[config.mk]
export PLATFORM = ihp-sg13g2
export DESIGN_NAME = mem_arbiter_flat
export DESIGN_NICKNAME = d
export VERILOG_FILES = /design/src/rtl/mem_arbiter_if.sv /design/src/rtl/mem_arbiter.sv /design/src/flat_wrapper.sv
export SDC_FILE = /design/constraint.sdc
export NUM_CORES = 1
export LEC_CHECK = 0
export BUFFER_PORTS_ARGS = -buffer_cell sg13g2_buf_2
export CAP_MARGIN = 5
export CORE_MARGIN = 24
export CORE_UTILIZATION = 35
export CTS_CLUSTER_DIAMETER = 100
export DETAILED_ROUTE_END_ITERATION = 10
export PLACE_DENSITY = 0.77
export SLEW_MARGIN = 20
export SYNTH_ARGS = -nofsm -noshare
export SYNTH_HDL_FRONTEND = slang
export SYNTH_SLANG_ARGS = --single-unit
[constraint.sdc]
create_clock -name clk -period 1.1 [get_ports clk]
set_input_delay 0.275 -clock clk [delete_from_list [all_inputs] [get_ports clk]]
set_output_delay 0.275 -clock clk [all_outputs]
set_load 0.05 [all_outputs]
[src/rtl/mem_arbiter_if.sv]
// mem_arbiter_if: one memory-style bus (address, write data, strobes, read data, ready)
interface mem_arbiter_if #(parameter int M = 16, parameter int N = 32);
  logic [N-1:0] addr;
  logic [M-1:0] wdata;
  logic         re;
  logic         we;
  logic [M-1:0] rdata;
  logic         ready;
  modport master(output addr, wdata, re, we, input rdata, ready);
  modport slave(input addr, wdata, re, we, output rdata, ready);
endinterface

[src/rtl/mem_arbiter.sv]
// mem_arbiter: two-master/one-slave bus arbiter, fixed priority to master 0 with a starvation guard;
// define MEM_ARB_ROUND_ROBIN_EN to alternate ties instead.
module mem_arbiter #(
  parameter int M = 16,
  parameter int N = 32,
  parameter int STARVE_LIMIT = 4
) (
  input  logic               clk,
  input  logic               rst,
  mem_arbiter_if.slave       m0,
  mem_arbiter_if.slave       m1,
  mem_arbiter_if.master      mem,
  output logic [1:0]         grant
);
  typedef enum logic [1:0] {NONE = 2'b00, M0 = 2'b01, M1 = 2'b10} owner_t;
  owner_t owner, owner_nx, gnt, pick;
  logic req0, req1, req_g, done0, done1;
  logic [3:0] starve_cnt, starve_nx;
`ifdef MEM_ARB_ROUND_ROBIN_EN
  owner_t last_winner;
`endif
  always_comb begin
    req0 = m0.re | m0.we;
    req1 = m1.re | m1.we;
`ifdef MEM_ARB_ROUND_ROBIN_EN
    pick = (req0 && req1) ? ((last_winner == M1) ? M0 : M1) : req0 ? M0 : req1 ? M1 : NONE;
`else
    pick = (req1 && (starve_cnt >= 4'(STARVE_LIMIT) || !req0)) ? M1 : req0 ? M0 : NONE;
`endif
    gnt = rst ? NONE : (owner != NONE) ? owner : pick;
    req_g = (gnt == M0) ? req0 : (gnt == M1) ? req1 : 1'b0;
    done0 = mem.ready && gnt == M0 && req0;
    done1 = mem.ready && gnt == M1 && req1;
    // only a live, unfinished transaction keeps the lock; completion or abort re-arbitrates
    owner_nx = (req_g && !mem.ready) ? gnt : NONE;
`ifdef MEM_ARB_ROUND_ROBIN_EN
    starve_nx = '0;
`else
    starve_nx = (!req1 || done1) ? 4'd0 : (done0 && starve_cnt != 4'hF) ? starve_cnt + 4'd1 : starve_cnt;
`endif
  end
  assign grant     = gnt;
  assign mem.addr  = (gnt == M0) ? m0.addr  : (gnt == M1) ? m1.addr  : N'(0);
  assign mem.wdata = (gnt == M0) ? m0.wdata : (gnt == M1) ? m1.wdata : M'(0);
  assign mem.re    = (gnt == M0) ? m0.re    : (gnt == M1) ? m1.re    : 1'b0;
  assign mem.we    = (gnt == M0) ? m0.we    : (gnt == M1) ? m1.we    : 1'b0;
  assign m0.ready  = done0;
  assign m1.ready  = done1;
  assign m0.rdata  = mem.rdata;
  assign m1.rdata  = mem.rdata;
  always_ff @(posedge clk) begin
    if (rst) begin
      owner      <= NONE;
      starve_cnt <= '0;
`ifdef MEM_ARB_ROUND_ROBIN_EN
      last_winner <= M1;
`endif
    end else begin
      owner      <= owner_nx;
      starve_cnt <= starve_nx;
`ifdef MEM_ARB_ROUND_ROBIN_EN
      last_winner <= done0 ? M0 : done1 ? M1 : last_winner;
`endif
    end
  end
endmodule

[src/flat_wrapper.sv]
// flat-port wrapper written by rule: the top's interface ports become plain ports
module mem_arbiter_flat 
#(
  parameter int M = 16,
  parameter int N = 32,
  parameter int STARVE_LIMIT = 4
)
  (clk, rst, grant, m0_addr, m0_wdata, m0_re, m0_we, m0_rdata, m0_ready, m1_addr, m1_wdata, m1_re, m1_we, m1_rdata, m1_ready, mem_addr, mem_wdata, mem_re, mem_we, mem_rdata, mem_ready);
  mem_arbiter_if #(.M(M), .N(N)) m0_i ();
  mem_arbiter_if #(.M(M), .N(N)) m1_i ();
  mem_arbiter_if #(.M(M), .N(N)) mem_i ();
  input  logic clk;
  input  logic rst;
  output logic [1:0] grant;
  input wire logic [$bits(m0_i.addr)-1:0] m0_addr;
  input wire logic [$bits(m0_i.wdata)-1:0] m0_wdata;
  input wire logic [$bits(m0_i.re)-1:0] m0_re;
  input wire logic [$bits(m0_i.we)-1:0] m0_we;
  output wire logic [$bits(m0_i.rdata)-1:0] m0_rdata;
  output wire logic [$bits(m0_i.ready)-1:0] m0_ready;
  input wire logic [$bits(m1_i.addr)-1:0] m1_addr;
  input wire logic [$bits(m1_i.wdata)-1:0] m1_wdata;
  input wire logic [$bits(m1_i.re)-1:0] m1_re;
  input wire logic [$bits(m1_i.we)-1:0] m1_we;
  output wire logic [$bits(m1_i.rdata)-1:0] m1_rdata;
  output wire logic [$bits(m1_i.ready)-1:0] m1_ready;
  output wire logic [$bits(mem_i.addr)-1:0] mem_addr;
  output wire logic [$bits(mem_i.wdata)-1:0] mem_wdata;
  output wire logic [$bits(mem_i.re)-1:0] mem_re;
  output wire logic [$bits(mem_i.we)-1:0] mem_we;
  input wire logic [$bits(mem_i.rdata)-1:0] mem_rdata;
  input wire logic [$bits(mem_i.ready)-1:0] mem_ready;
  assign m0_i.addr = m0_addr;
  assign m0_i.wdata = m0_wdata;
  assign m0_i.re = m0_re;
  assign m0_i.we = m0_we;
  assign m0_rdata = m0_i.rdata;
  assign m0_ready = m0_i.ready;
  assign m1_i.addr = m1_addr;
  assign m1_i.wdata = m1_wdata;
  assign m1_i.re = m1_re;
  assign m1_i.we = m1_we;
  assign m1_rdata = m1_i.rdata;
  assign m1_ready = m1_i.ready;
  assign mem_addr = mem_i.addr;
  assign mem_wdata = mem_i.wdata;
  assign mem_re = mem_i.re;
  assign mem_we = mem_i.we;
  assign mem_i.rdata = mem_rdata;
  assign mem_i.ready = mem_ready;
  mem_arbiter #(.M(M), .N(N), .STARVE_LIMIT(STARVE_LIMIT)) u_core (.clk(clk), .rst(rst), .m0(m0_i), .m1(m1_i), .mem(mem_i), .grant(grant));
endmodule
; Word level (Yosys, flattened, before mapping)
; Index checks and enable logic that the tools add are counted.
[classes]
n_mux = 14
shift = 0
addsub = 1
n_div = 0
eq_ne = 3
n_lt_le_gt_ge = 1
n_bitwise = 3
n_reduce_logical = 15
multipliers = 0
[op_table]
columns = cell, count
row1 = $mux 32, 2
row2 = $mux 16, 2
row3 = $logic_and 1x1->1, 7
row4 = $mux 1, 7
row5 = $mux 2, 3
row6 = $add 4x1->4 const B, 1
row7 = $ge 4x3->1 const B, 1
row8 = $ne 4x4->1 const B, 1
row9 = $reduce_or 2->1, 2
row10 = $logic_not 1->1, 3
row11 = $eq 2x1->1 const B, 1
row12 = $eq 2x2->1 const B, 1
row13 = $logic_or 1x1->1, 2
row14 = $or 1x1->1, 2
row15 = $reduce_bool 2->1, 1
row16 = $not 1->1, 1
[totals]
in_bits = 119
latchBits = 0
register_bits = 6
romBits = 0
memories = 0
ram_bits = 0
out_inout_bits = 86

; Logic depth before layout (Yosys ltp)
; Gate-level depths: netlist of run 1.
[logic_depth]
word_depth = 13
mapped_depth = 6
mapped_depth_nobuf = 4

; Worst setup path before layout of run 1
; Ideal clock, no wire load.
[synth_path]
path_kind = input -> output
startpoint = input m0_re
endpoint = output mem_addr[22]
t_arrival_ps = 1178
path_stages = 6
setup_slack_ps = -353
cell_sequence = or2_1 -> a21oi_1 -> o21ai_1 -> buf_8 -> buf_16 -> o21ai_1
[synth_via]
elab_chain_len = 10
[synth_rtl]
columns = item, line
row1 = from (decl), flat_wrapper.sv:17  ; input wire logic [$bits(m0_i.re)-1:0] m0_re;
row2 = $or 1x1->1 *, mem_arbiter.sv:23  ; req0 = m0.re | m0.we;
row3 = $logic_not 1->1, mem_arbiter.sv:28  ; pick = (req1 && (starve_cnt >= 4'(STARVE_LIMIT) || !req0)) ? M1 : req0 ? M0 : NONE;
row4 = $logic_or 1x1->1, mem_arbiter.sv:28
row5 = $logic_and 1x1->1, mem_arbiter.sv:28
row6 = $mux 2 *, mem_arbiter.sv:28
row7 = $mux 2 * (2 in a row), mem_arbiter.sv:30  ; gnt = rst ? NONE : (owner != NONE) ? owner : pick;
row8 = $eq 2x2->1, mem_arbiter.sv:43  ; assign mem.addr = (gnt == M0) ? m0.addr : (gnt == M1) ? m1.addr : N'(0);
row9 = $mux 32, mem_arbiter.sv:43
row10 = $mux 32 *, mem_arbiter.sv:43
row11 = to (decl), flat_wrapper.sv:27  ; output wire logic [$bits(mem_i.addr)-1:0] mem_addr;
; Every way passes the cells marked *; elsewhere a longest branch is shown, timed or not.

; Worst setup path in the final report of run 1
[layout_path]
startpoint = input m0_we
endpoint = output mem_re
[layout_via]
elab_chain_len = 10
[layout_rtl]
columns = item, line
row1 = from (decl), flat_wrapper.sv:18  ; input wire logic [$bits(m0_i.we)-1:0] m0_we;
row2 = $or 1x1->1 *, mem_arbiter.sv:23
row3 = $logic_not 1->1, mem_arbiter.sv:28
row4 = $logic_or 1x1->1, mem_arbiter.sv:28
row5 = $logic_and 1x1->1, mem_arbiter.sv:28
row6 = $mux 2 *, mem_arbiter.sv:28
row7 = $mux 2 * (2 in a row), mem_arbiter.sv:30
row8 = $eq 2x2->1, mem_arbiter.sv:45  ; assign mem.re = (gnt == M0) ? m0.re : (gnt == M1) ? m1.re : 1'b0;
row9 = $mux 1, mem_arbiter.sv:45
row10 = $mux 1 *, mem_arbiter.sv:45
row11 = to (decl), flat_wrapper.sv:29  ; output wire logic [$bits(mem_i.re)-1:0] mem_re;
; Marked as above.

==> results by group, run 1 <==
Outcome
  – Outcome: finished, violations left
  – Failing checks: setup timing

Drt
  – Top Layer Used: Metal4
  – Metal4 WL: 713 um
  – Routed vias: 2622
  – Antenna viol nets, final: 0
  – Router iterations before antenna repair: 5
  – Iter 0 DRT Violations: 222
  – Routed length on Metal3: 5.533 mm
  – DRC viols: 0
  – DR WL/cell: 25.87 um
  – Metal2 wire length: 6.298 mm
  – Vias per cell: 5.406
  – Final WL: 12.55 mm

Power and ir drop
  – Pwr Density: 271.9 mW/mm2
  – Clk pwr share: 11.0%
  – Comb pwr share: 67.9%
  – Reg power frac: 21.1%
  – IR drop worst, VDD: 3762 uV
  – Switching power: 0.5923 mW
  – P_int: 0.8450 mW
  – Leakage: 254.9 nW
  – Switching share of power: 41.20%

Synth
  – Distinct cells, synth: 27
  – Yosys warns: 1
  – Area of the mapped netlist: 0.003059 mm2
  – Dominant synthesized flop cell: dfrbpq_1
  – Post-synth top area cell: o21ai_1
  – #FFs+latches synth: 6
  – Cells after Synth: 313
  – Synth area leaders: o21ai_1 (31%), and2_1 (15%), buf_1 (10%), inv_1 (10%), dfrbpq_1 (9.6%)
  – Post-synth top area share: 30.55%
  – Sequential area share after synthesis: 9.609%
  – Average size of a mapped cell: 9.773 um2

Place
  – Final GP Congestion: 0.5998
  – IO Port Bufs: 156
  – DP Worst Slack: -0.3320 ns
  – Post-DP Area: 0.004641 mm2
  – Final HPWL DP: 10.08 mm
  – DP Cell Count: 480

Worst setup path
  – CP Launch Type: input port
  – Crit end category: primary output
  – Crit path kind: in2out
  – Worst path slowest cell: buf_4
  – WP data required: 0.82 ns
  – Crit-path leading delay family: buffers and inverters
  – Critical Path AT: 1.19 ns
  – CP Cell Sequence: buf_16 > or2_1 > a21oi_2 > o21ai_1 > buf_8 > buf_16 > o21ai_1 > buf_4
  – WP buf/inv: 4
  – CP peak stage delay: 0.17 ns
  – Worst Path Max Fanout: 8

Timing
  – Worst rel slew slack: 91.01%
  – Setup WS post-layout: -0.3668 ns
  – Tmin final: 1.467 ns
  – Max-fanout violation count: 0
  – Fmax: 681.8 MHz
  – Max-slew violation count: 0
  – Final setup TNS: -17.17 ns
  – Final worst-path cycle share: 133.3%
  – Final hold violation count: 0
  – Clock skew: 0.0009104 ns
  – Worst slew pin tran: 0.2253 ns
  – # setup viols final: 55
  – RSZ-0062 raised after global routing: yes

Floorplanning
  – Die Span X: 141.5 um
  – Starting Density: 36.21%
  – N_taps: 0
  – Num ports: 205
  – Row count: 24
  – Chip Height: 141.5 um
  – Die Footprint: 0.02002 mm2
  – Core area: 0.008448 mm2

GRT
  – Total grt overflow: 0
  – Initial antenna violation count: 0
  – GRT Resource Usage Total: 7.861%
  – Largest net degree at the start of global routing: 9
  – First-pass GRT wire length: 17.37 mm
  – Number of global-route vias before repair: 2469

Hold path
  – Min-delay worst type: in2reg

Finish
  – Final Cell Area: 0.005287 mm2
  – NumNets Final: 606
  – Area Growth Syn to Fin: 72.84%
  – Commonest non-fill, non-tap cells in the layout: buf_2 (110), o21ai_1 (103), buf_4 (59)
  – Share of cells above drive strength 1: 42.89%
  – N_diodes: 0
  – Most common cell after layout, fill and taps aside: buf_2
  – Fin cells: 485

Clock tree
  – Cts bufs inserted: 3
  – CTS Root Cell: buf_4
  – Clk buf depth: 2
  – Worst-path clk slew: 0.03 ns
  – # hold bufs at CTS: 0
  – Clk sink count: 6
  – Clock latency on the worst-skew pair: 0.16 ns
  – H-tree depth: 1
  – CTS tree: done

Run
  – # Max-Cap Violations: 0
==> layer usage <==
layer / GRT usage [%] / vias to the layer above
Metal5: 0 / -
Metal4: 0 / 0
Metal3: 12.61 / 119
Metal2: 19.64 / 1189
Metal1: - / 1314
==> power groups by stage <==
| stage | clock [mW] | combinational, mW | sequential (mW) |
|---|---|---|---|
| global route | 0.175 | 1.03 | 0.303 |
| finish | 0.158 | 0.976 | 0.303 |
| CTS | 0.161 | 0.918 | 0.303 |
| detailed placement | 0 | 0.837 | 0.306 |
| global placement | 0 | 0.823 | 0.306 |
| floorplan | 0 | 0.626 | 0.306 |
==> registers in the layout, indices dropped and copies added, names as in the netlist <==
signal and cells:
u_core.starve_cnt 4, u_core.owner 2
==> path summary, 6_finish.rpt <==
kind | cells past startpoint | startpoint | to | slack [ns]
setup / recovery | 8 | m0_we | mem_re | -0.37
hold / removal | 2 | mem_ready | u_core.owner[0] | 0.25
setup reg to reg | 6 | u_core.starve_cnt[2] | u_core.starve_cnt[0] | 0.02
hold reg to reg | 3 | u_core.starve_cnt[0] | u_core.starve_cnt[0] | 0.40
==> logic make-up (layout without fill, tap and decap cells) <==
logic type / after synthesis / count (layout) / share of synthesized area, %
AOI/OAI and AO/OA: 111 / 111 / 33.57
buffers and inverters: 111 / 278 / 30.31
DFF: 6 / 6 / 9.609
other: 1 / 6 / 0.2372
and+or+nand+nor: 84 / 84 / 26.28
==> synth_stat cells (2+ instances only) <==
| master | instances |
|---|---|
| buf_2 | 5 |
| dfrbpq_1 | 6 |
| nand2b_1 | 3 |
| and3_1 | 2 |
| or2_1 | 3 |
| o21ai_1 | 103 |
| nor2_2 | 2 |
| nor2_1 | 9 |
| and2_1 | 50 |
| nand3b_1 | 3 |
| inv_1 | 56 |
| buf_16 | 5 |
| nor3_1 | 2 |
| a221oi_1 | 2 |
| a21oi_1 | 4 |
| nand2_1 | 3 |
| or3_1 | 3 |
| buf_1 | 43 |
==> what timing repair did <==
action / CTS / global route
setup endpoints to repair: 57 / 58
hold endpoints to repair: 0 / 0
resized for setup: 57 / 28
setup buffers: 3 / 5
pin swaps: 8 / 11
==> layout make-up <==
type / count / area [um2]
Multi-Input combinational cell: 195 / 1853
Clock buffer: 3 / 43.55
Timing Repair Buffer: 219 / 2745
Tie cell: 6 / 43.55
Inverter: 56 / 304.8
Sequential cell: 6 / 297.6
Fill cell: 452 / 3161
==> per-stage QoR <==
step                      utilization [%]  hold WS, ns  total power [mW]
after floorplan                         -       0.3048            0.9320
after global placement              54.94       0.3671             1.128
after detailed placement            54.94       0.3761             1.143
after CTS                           59.77       0.2469             1.382
after global routing                62.59       0.2549             1.512
final                               62.59       0.2545             1.437
Power figures use the tool's default switching activity.
==> run 2, diff against run 1 <==
clock period = 1.3 ns   (was 1.1 ns; I/O delays follow)
==> run 2 against run 1 <==
Against the previous run: the run still ends with setup timing unresolved; cell count up 1.4%; via count down 1.2%; total power down 17%; combinational power down 17%; die area unchanged; cell area down 1.9%; critical path depth unchanged; first-iteration DRC count up 9.0%; non-clock buffer count up 7; critical endpoint is now mem_addr[7]; largest cell class unchanged; highest routed layer is now Metal5.
==> results by group, run 2 (synthesized netlist as in run 1, its figures left out) <==
Outcome
  – Outcome: finished, violations left
  – Failing checks: setup timing

Finish
  – Area Growth Syn to Fin: 69.63%
  – Share of cells above drive strength 1: 40.85% (-2.0 points)
  – Largest reg by FF count: u_core.starve_cnt
  – Final Cell Area: 0.005189 mm2 (-1.9%)
  – Largest regs: u_core.starve_cnt x4, u_core.owner x2
  – Commonest non-fill, non-tap cells in the layout: buf_2 (108), o21ai_1 (103), buf_4 (61)
  – Most common cell after layout, fill and taps aside: buf_2
  – Max reg flops: 4 (unchanged)
  – Fill cells: 489 (+8.2%)
  – N_diodes: 0 (unchanged)
  – NumNets Final: 613 (+1.2%)

Floorplanning
  – Core area: 0.008448 mm2 (unchanged)
  – Row count: 24 (unchanged)
  – Die Span X: 141.5 um (unchanged)
  – Die Footprint: 0.02002 mm2 (unchanged)
  – Starting Density: 36.21% (unchanged)
  – Num ports: 205 (unchanged)
  – N_taps: 0 (unchanged)
  – Chip Height: 141.5 um (unchanged)

Worst setup path
  – Critical Path AT: 1.20 ns (about the same)
  – Crit end category: primary output
  – Crit-path leading delay family: buffers and inverters
  – Most used cell, CP: o21ai_1
  – Crit path kind: in2out
  – WP buf/inv: 4 (unchanged)
  – Worst Path Max Fanout: 5 (-3)
  – WP data required: 0.98 ns (+0.16 ns)
  – CP Launch Type: input port
  – CP peak stage delay: 0.16 ns (about the same)
  – Worst path slowest cell: buf_4
  – CP Cell Sequence: buf_16 > or2_1 > a21oi_2 > o21ai_1 > buf_2 > buf_8 > o21ai_1 > buf_4

Timing
  – Final worst-path cycle share: 117.0%
  – Max-slew violation count: 0 (unchanged)
  – Tmin final: 1.521 ns
  – Setup WS post-layout: -0.2205 ns (+0.1462 ns)
  – RSZ-0062 raised after global routing: yes
  – Final hold violation count: 0 (unchanged)
  – # setup viols final: 54 (-1.8%)
  – Clock skew: 0.002137 ns (+0.001227 ns)
  – Max-fanout violation count: 0 (unchanged)
  – Worst slew pin tran: 0.2289 ns (+0.003641 ns)
  – Fmax: 657.7 MHz
  – Final hold slack: 0.3200 ns (+0.06548 ns)
  – Worst rel slew slack: 90.87% (-0.15 points)

GRT
  – Initial antenna violation count: 0 (unchanged)
  – Largest net degree at the start of global routing: 9 (unchanged)
  – GRT Resource Usage Total: 8.075% (+0.21 points)
  – First-pass GRT wire length: 17.87 mm (+2.9%)
  – Number of global-route vias before repair: 2608 (+5.6%)
  – Total grt overflow: 0 (unchanged)

Drt
  – DRC viols: 0 (unchanged)
  – Vias per cell: 5.264 (-2.6%)
  – Iter 0 DRT Violations: 242 (+9.0%)
  – Final WL: 12.52 mm (-0.18%)
  – Router iterations before antenna repair: 6 (+1)
  – DR WL/cell: 25.45 um (-1.6%)
  – Routed vias: 2590 (-1.2%)
  – Antenna viol nets, final: 0 (unchanged)

Power and ir drop
  – IR drop worst, VDD: 3503 uV (-6.9%)
  – Pwr Density: 229.7 mW/mm2 (-16%)
  – Leakage: 250.1 nW (-1.9%)

Clock tree
  – Worst-path clk slew: 0.03 ns (about the same)
  – H-tree depth: 1 (unchanged)
  – Clock latency on the worst-skew pair: 0.16 ns (about the same)
  – Clk buf depth: 2 (unchanged)
  – Cts bufs inserted: 3 (unchanged)
  – CTS Root Cell: buf_4
  – Clk sink count: 6 (unchanged)
  – CTS tree: done
  – # hold bufs at CTS: 0 (unchanged)

Place
  – Final HPWL DP: 10.59 mm (+5.1%)
  – IO Port Bufs: 156 (unchanged)
  – Post-DP Area: 0.004648 mm2 (+0.16%)
  – Final GP Congestion: 0.6152 (+2.6%)

Run
  – # Max-Cap Violations: 0 (unchanged)

Hold path
  – Min-delay worst type: in2reg
-- run 2: changes by cell type in the layout (fill, tap and decap cells not counted) --
cell,change
buf_1,+11
buf_16,-4
buf_2,-2
buf_4,+2
dfrbpq_1,+2
dfrbpq_2,-2
nor2_1,+1
nor2_2,-1
-- run 2: timing repair --
| item | 4_1_cts | 5_1_grt |
|---|---|---|
| setup buffers | 4 | 2 |
| resized for setup | 70 | 5 |
| endpoints found under the hold margin | 0 | 0 |
| endpoints found under the setup margin | 54 | 57 |
| pin swaps | 9 | 7 |
-- run 2: final timing paths --
| check | from | to | slack (ns) | cells past startpoint |
|---|---|---|---|---|
| setup reg to reg | u_core.starve_cnt[3] | u_core.starve_cnt[0] | 0.16 | 6 |
| setup / recovery | m0_we | mem_addr[7] | -0.22 | 8 |
| hold reg to reg | u_core.starve_cnt[0] | u_core.starve_cnt[0] | 0.40 | 3 |
| hold / removal | mem_ready | u_core.owner[0] | 0.32 | 2 |
-- run 2: where the power goes --
part / total, mW / internal [mW] / switching, mW
registers: 0.256 / 0.255 / 0.00147
logic: 0.806 / 0.359 / 0.447
clock network: 0.129 / 0.0840 / 0.0452
total: 1.19 / 0.698 / 0.494
-- run 2: per-stage QoR --
| step | worst slack (ns) | setup TNS, ns | std cells | power (mW) | util, % |
|---|---|---|---|---|---|
| after global routing | -0.3023 | -13.75 | 492 | 1.254 | 61.43 |
| after floorplan | -0.2478 | -12.06 | 318 | 0.7872 | - |
| after CTS | -0.2050 | -9.253 | 492 | 1.180 | 60.93 |
| after global placement | -0.2269 | -11.21 | 485 | 0.9525 | 55.03 |
| final | -0.2205 | -10.16 | 492 | 1.192 | 61.43 |
| after detailed placement | -0.2812 | -13.39 | 485 | 0.9686 | 55.03 |
-- run 2: metal layers --
layer	wire length, um	GRT usage [%]	part of all wire [%]	vias up
Metal1	-	-	-	1330
Metal4	531	0.4453	4.2	2
Metal5	7	0	0.056	-
Metal2	6316	19.94	50	1149
Metal3	5667	12.79	45	109
-- run 2: area by class of cell --
type	instances	area, um2	share of cell area (%)
clock buffer	3	43.55	0.8392
inverter	56	304.8	5.874
multi-input combinational	195	1849	35.63
sequential	6	293.9	5.664
tie	6	43.55	0.8392
timing repair buffer	226	2654	51.15
-- run 2: worst reg2reg max path: cells and delay by family (launching register included) --
family | cells | stage delay (ns)
AND/OR/NAND/NOR | 3 | 0.31
flip-flops | 1 | 0.20
AO/OA/AOI/OAI | 1 | 0.23
buffers and inverters | 2 | 0.29
==> run 3, diff against run 2 <==
CORE_MARGIN = 30   (was 24)
HOLD_SLACK_MARGIN = 0.03   (was default)
==> run 3 against run 2 <==
Against the previous run: the run still ends with setup timing unresolved; clock skew grew 0.0014 ns; sequential cell count is the same; via count grew 2.1%; sequential power is essentially flat; critical path depth grew 1; clock-buffer cell count is the same; fmax shrank 3.7%; setup slack lost 0.058 ns; global-route usage shrank 0.64 points; critical endpoint is now mem_addr[2]; largest cell class unchanged; largest power group unchanged; highest routed layer is now Metal4.
==> results by group, run 3 (synthesized netlist as in run 1, its figures left out) <==
Finish
  – Area Growth Syn to Fin: 78.23%
  – N_diodes: 0 (unchanged)
  – Largest reg by FF count: u_core.starve_cnt
  – Share of cells above drive strength 1: 42.40% (+1.5 points)
  – NumNets Final: 621 (+1.3%)
  – Fill cells: 455 (-7.0%)
  – Max reg flops: 4 (unchanged)
  – Commonest non-fill, non-tap cells in the layout: buf_2 (112), o21ai_1 (103), buf_4 (57)
  – Largest regs: u_core.starve_cnt x4, u_core.owner x2
  – Most common cell after layout, fill and taps aside: buf_2
  – Final Cell Area: 0.005452 mm2 (+5.1%)

GRT
  – Largest net degree at the start of global routing: 9 (unchanged)
  – GRT Resource Usage Total: 7.430% (-0.64 points)
  – Initial antenna violation count: 0 (unchanged)
  – Number of global-route vias before repair: 2582 (-1.0%)
  – Total grt overflow: 0 (unchanged)
  – First-pass GRT wire length: 19.20 mm (+7.4%)

Clock tree
  – Clock latency on the worst-skew pair: 0.16 ns (about the same)
  – Cts bufs inserted: 3 (unchanged)
  – H-tree depth: 1 (unchanged)
  – Clk buf depth: 2 (unchanged)
  – CTS Root Cell: buf_4
  – # hold bufs at CTS: 0 (unchanged)
  – Clk sink count: 6 (unchanged)
  – Worst-path clk slew: 0.03 ns (about the same)
  – CTS tree: done

Worst setup path
  – Worst Path Max Fanout: 6 (+1)
  – CP Launch Type: input port
  – Crit end category: primary output
  – Critical Path AT: 1.25 ns (+0.05 ns)
  – WP data required: 0.98 ns (about the same)
  – Crit path kind: in2out

Timing
  – Max-fanout violation count: 0 (unchanged)
  – Clock skew: 0.003529 ns (+0.001392 ns)
  – Worst slew pin tran: 0.1844 ns (-0.04452 ns)
  – Final worst-path cycle share: 121.4% (+4.4 points)
  – Max-slew violation count: 0 (unchanged)
  – Final hold slack: 0.3145 ns (-0.005515 ns)
  – Final hold violation count: 0 (unchanged)
  – # setup viols final: 56 (+3.7%)
  – Setup WS post-layout: -0.2782 ns (-0.05771 ns)
  – Tmin final: 1.578 ns (+0.05771 ns)
  – RSZ-0062 raised after global routing: yes
  – Final setup TNS: -11.75 ns (-1.596 ns)
  – Worst rel slew slack: 92.64% (+1.8 points)
  – Fmax: 633.6 MHz (-3.7%)

Drt
  – DR WL/cell: 27.81 um (+9.3%)
  – Vias per cell: 5.288 (+0.45%)
  – DRC viols: 0 (unchanged)
  – Router iterations before antenna repair: 4 (-2)
  – Metal4 WL: 701 um (+32%)
  – Iter 0 DRT Violations: 202 (-17%)
  – Routed vias: 2644 (+2.1%)
  – Routed length on Metal3: 6.360 mm (+12%)
  – Antenna viol nets, final: 0 (unchanged)
  – Final WL: 13.90 mm (+11%)
  – Metal2 wire length: 6.843 mm (+8.3%)

Floorplanning
  – Die Footprint: 0.02356 mm2 (+18%)
  – N_taps: 0 (unchanged)
  – Core area: 0.008448 mm2 (unchanged)
  – Die Span X: 153.5 um (+8.5%)
  – Row count: 24 (unchanged)
  – Num ports: 205 (unchanged)
  – Chip Height: 153.5 um (+8.5%)
  – Starting Density: 36.21% (unchanged)

Outcome
  – Outcome: finished, violations left
  – Failing checks: setup timing

Place
  – Final HPWL DP: 11.57 mm (+9.2%)
  – Final GP Congestion: 0.6269 (+1.9%)
  – IO Port Bufs: 156 (unchanged)
  – Post-DP Area: 0.004589 mm2 (-1.3%)
  – DP Worst Slack: -0.3072 ns (-0.02602 ns)

Power and ir drop
  – Leakage: 242.3 nW (-3.1%)
  – Pwr Density: 226.6 mW/mm2 (-1.3%)
  – IR drop worst, VDD: 5687 uV (+62%)

Run
  – # Max-Cap Violations: 0 (unchanged)

Hold path
  – Min-delay worst type: in2reg
run 3: final cells by class:
cell class	instances	area, um2	share of cell area [%]
clock buffers	3	43.55	0.7987
inverters	56	306.6	5.624
tie cells	6	43.55	0.7987
multi-input cells	195	1856	34.04
repair buffers	234	2908	53.34
flip-flops and latches	6	293.9	5.391
run 3: where the power goes:
part | switching [mW] | internal [mW]
sequential | 0.00170 | 0.255
clock | 0.0493 | 0.0841
combinational | 0.456 | 0.389
total | 0.507 | 0.728
run 3: final timing paths:
path	startpoint	to	slack, ns	cells after the start
worst max-delay path	m0_re	mem_addr[2]	-0.28	9
worst min-delay path	mem_ready	u_core.owner[0]	0.31	2
worst max register to register	u_core.starve_cnt[2]	u_core.starve_cnt[0]	0.11	9
worst min register to register	u_core.starve_cnt[3]	u_core.starve_cnt[3]	0.38	3
run 3: worst max-delay path, stage by stage:
cell,delay (ns)
buf_16,0.06
or2_1,0.12
a21oi_2,0.07
o21ai_1,0.11
buf_4,0.12
buf_16,0.08
buf_8,0.07
o21ai_1,0.11
buf_4,0.17
run 3: repair_timing:
action                                  CTS  global route
endpoints found under the setup margin   54            58
gates resized for setup                  85            18
pin swaps                                12            16
setup buffers                            16             5
run 3: stage by stage:
step	total power, mW	util [%]	cells
after floorplan	0.7872	-	318
after global placement	0.9466	54.32	485
after detailed placement	0.9617	54.32	485
after CTS	1.209	62.65	499
after global routing	1.297	64.54	500
final	1.236	64.54	500
run 3: layer usage:
| layer | up-vias | track usage, % | share of wire, % |
|---|---|---|---|
| Metal4 | 0 | 0.2479 | 5.0 |
| Metal1 | 1346 | - | - |
| Metal5 | - | 0 | 0 |
| Metal3 | 106 | 11.92 | 46 |
| Metal2 | 1192 | 18.28 | 49 |
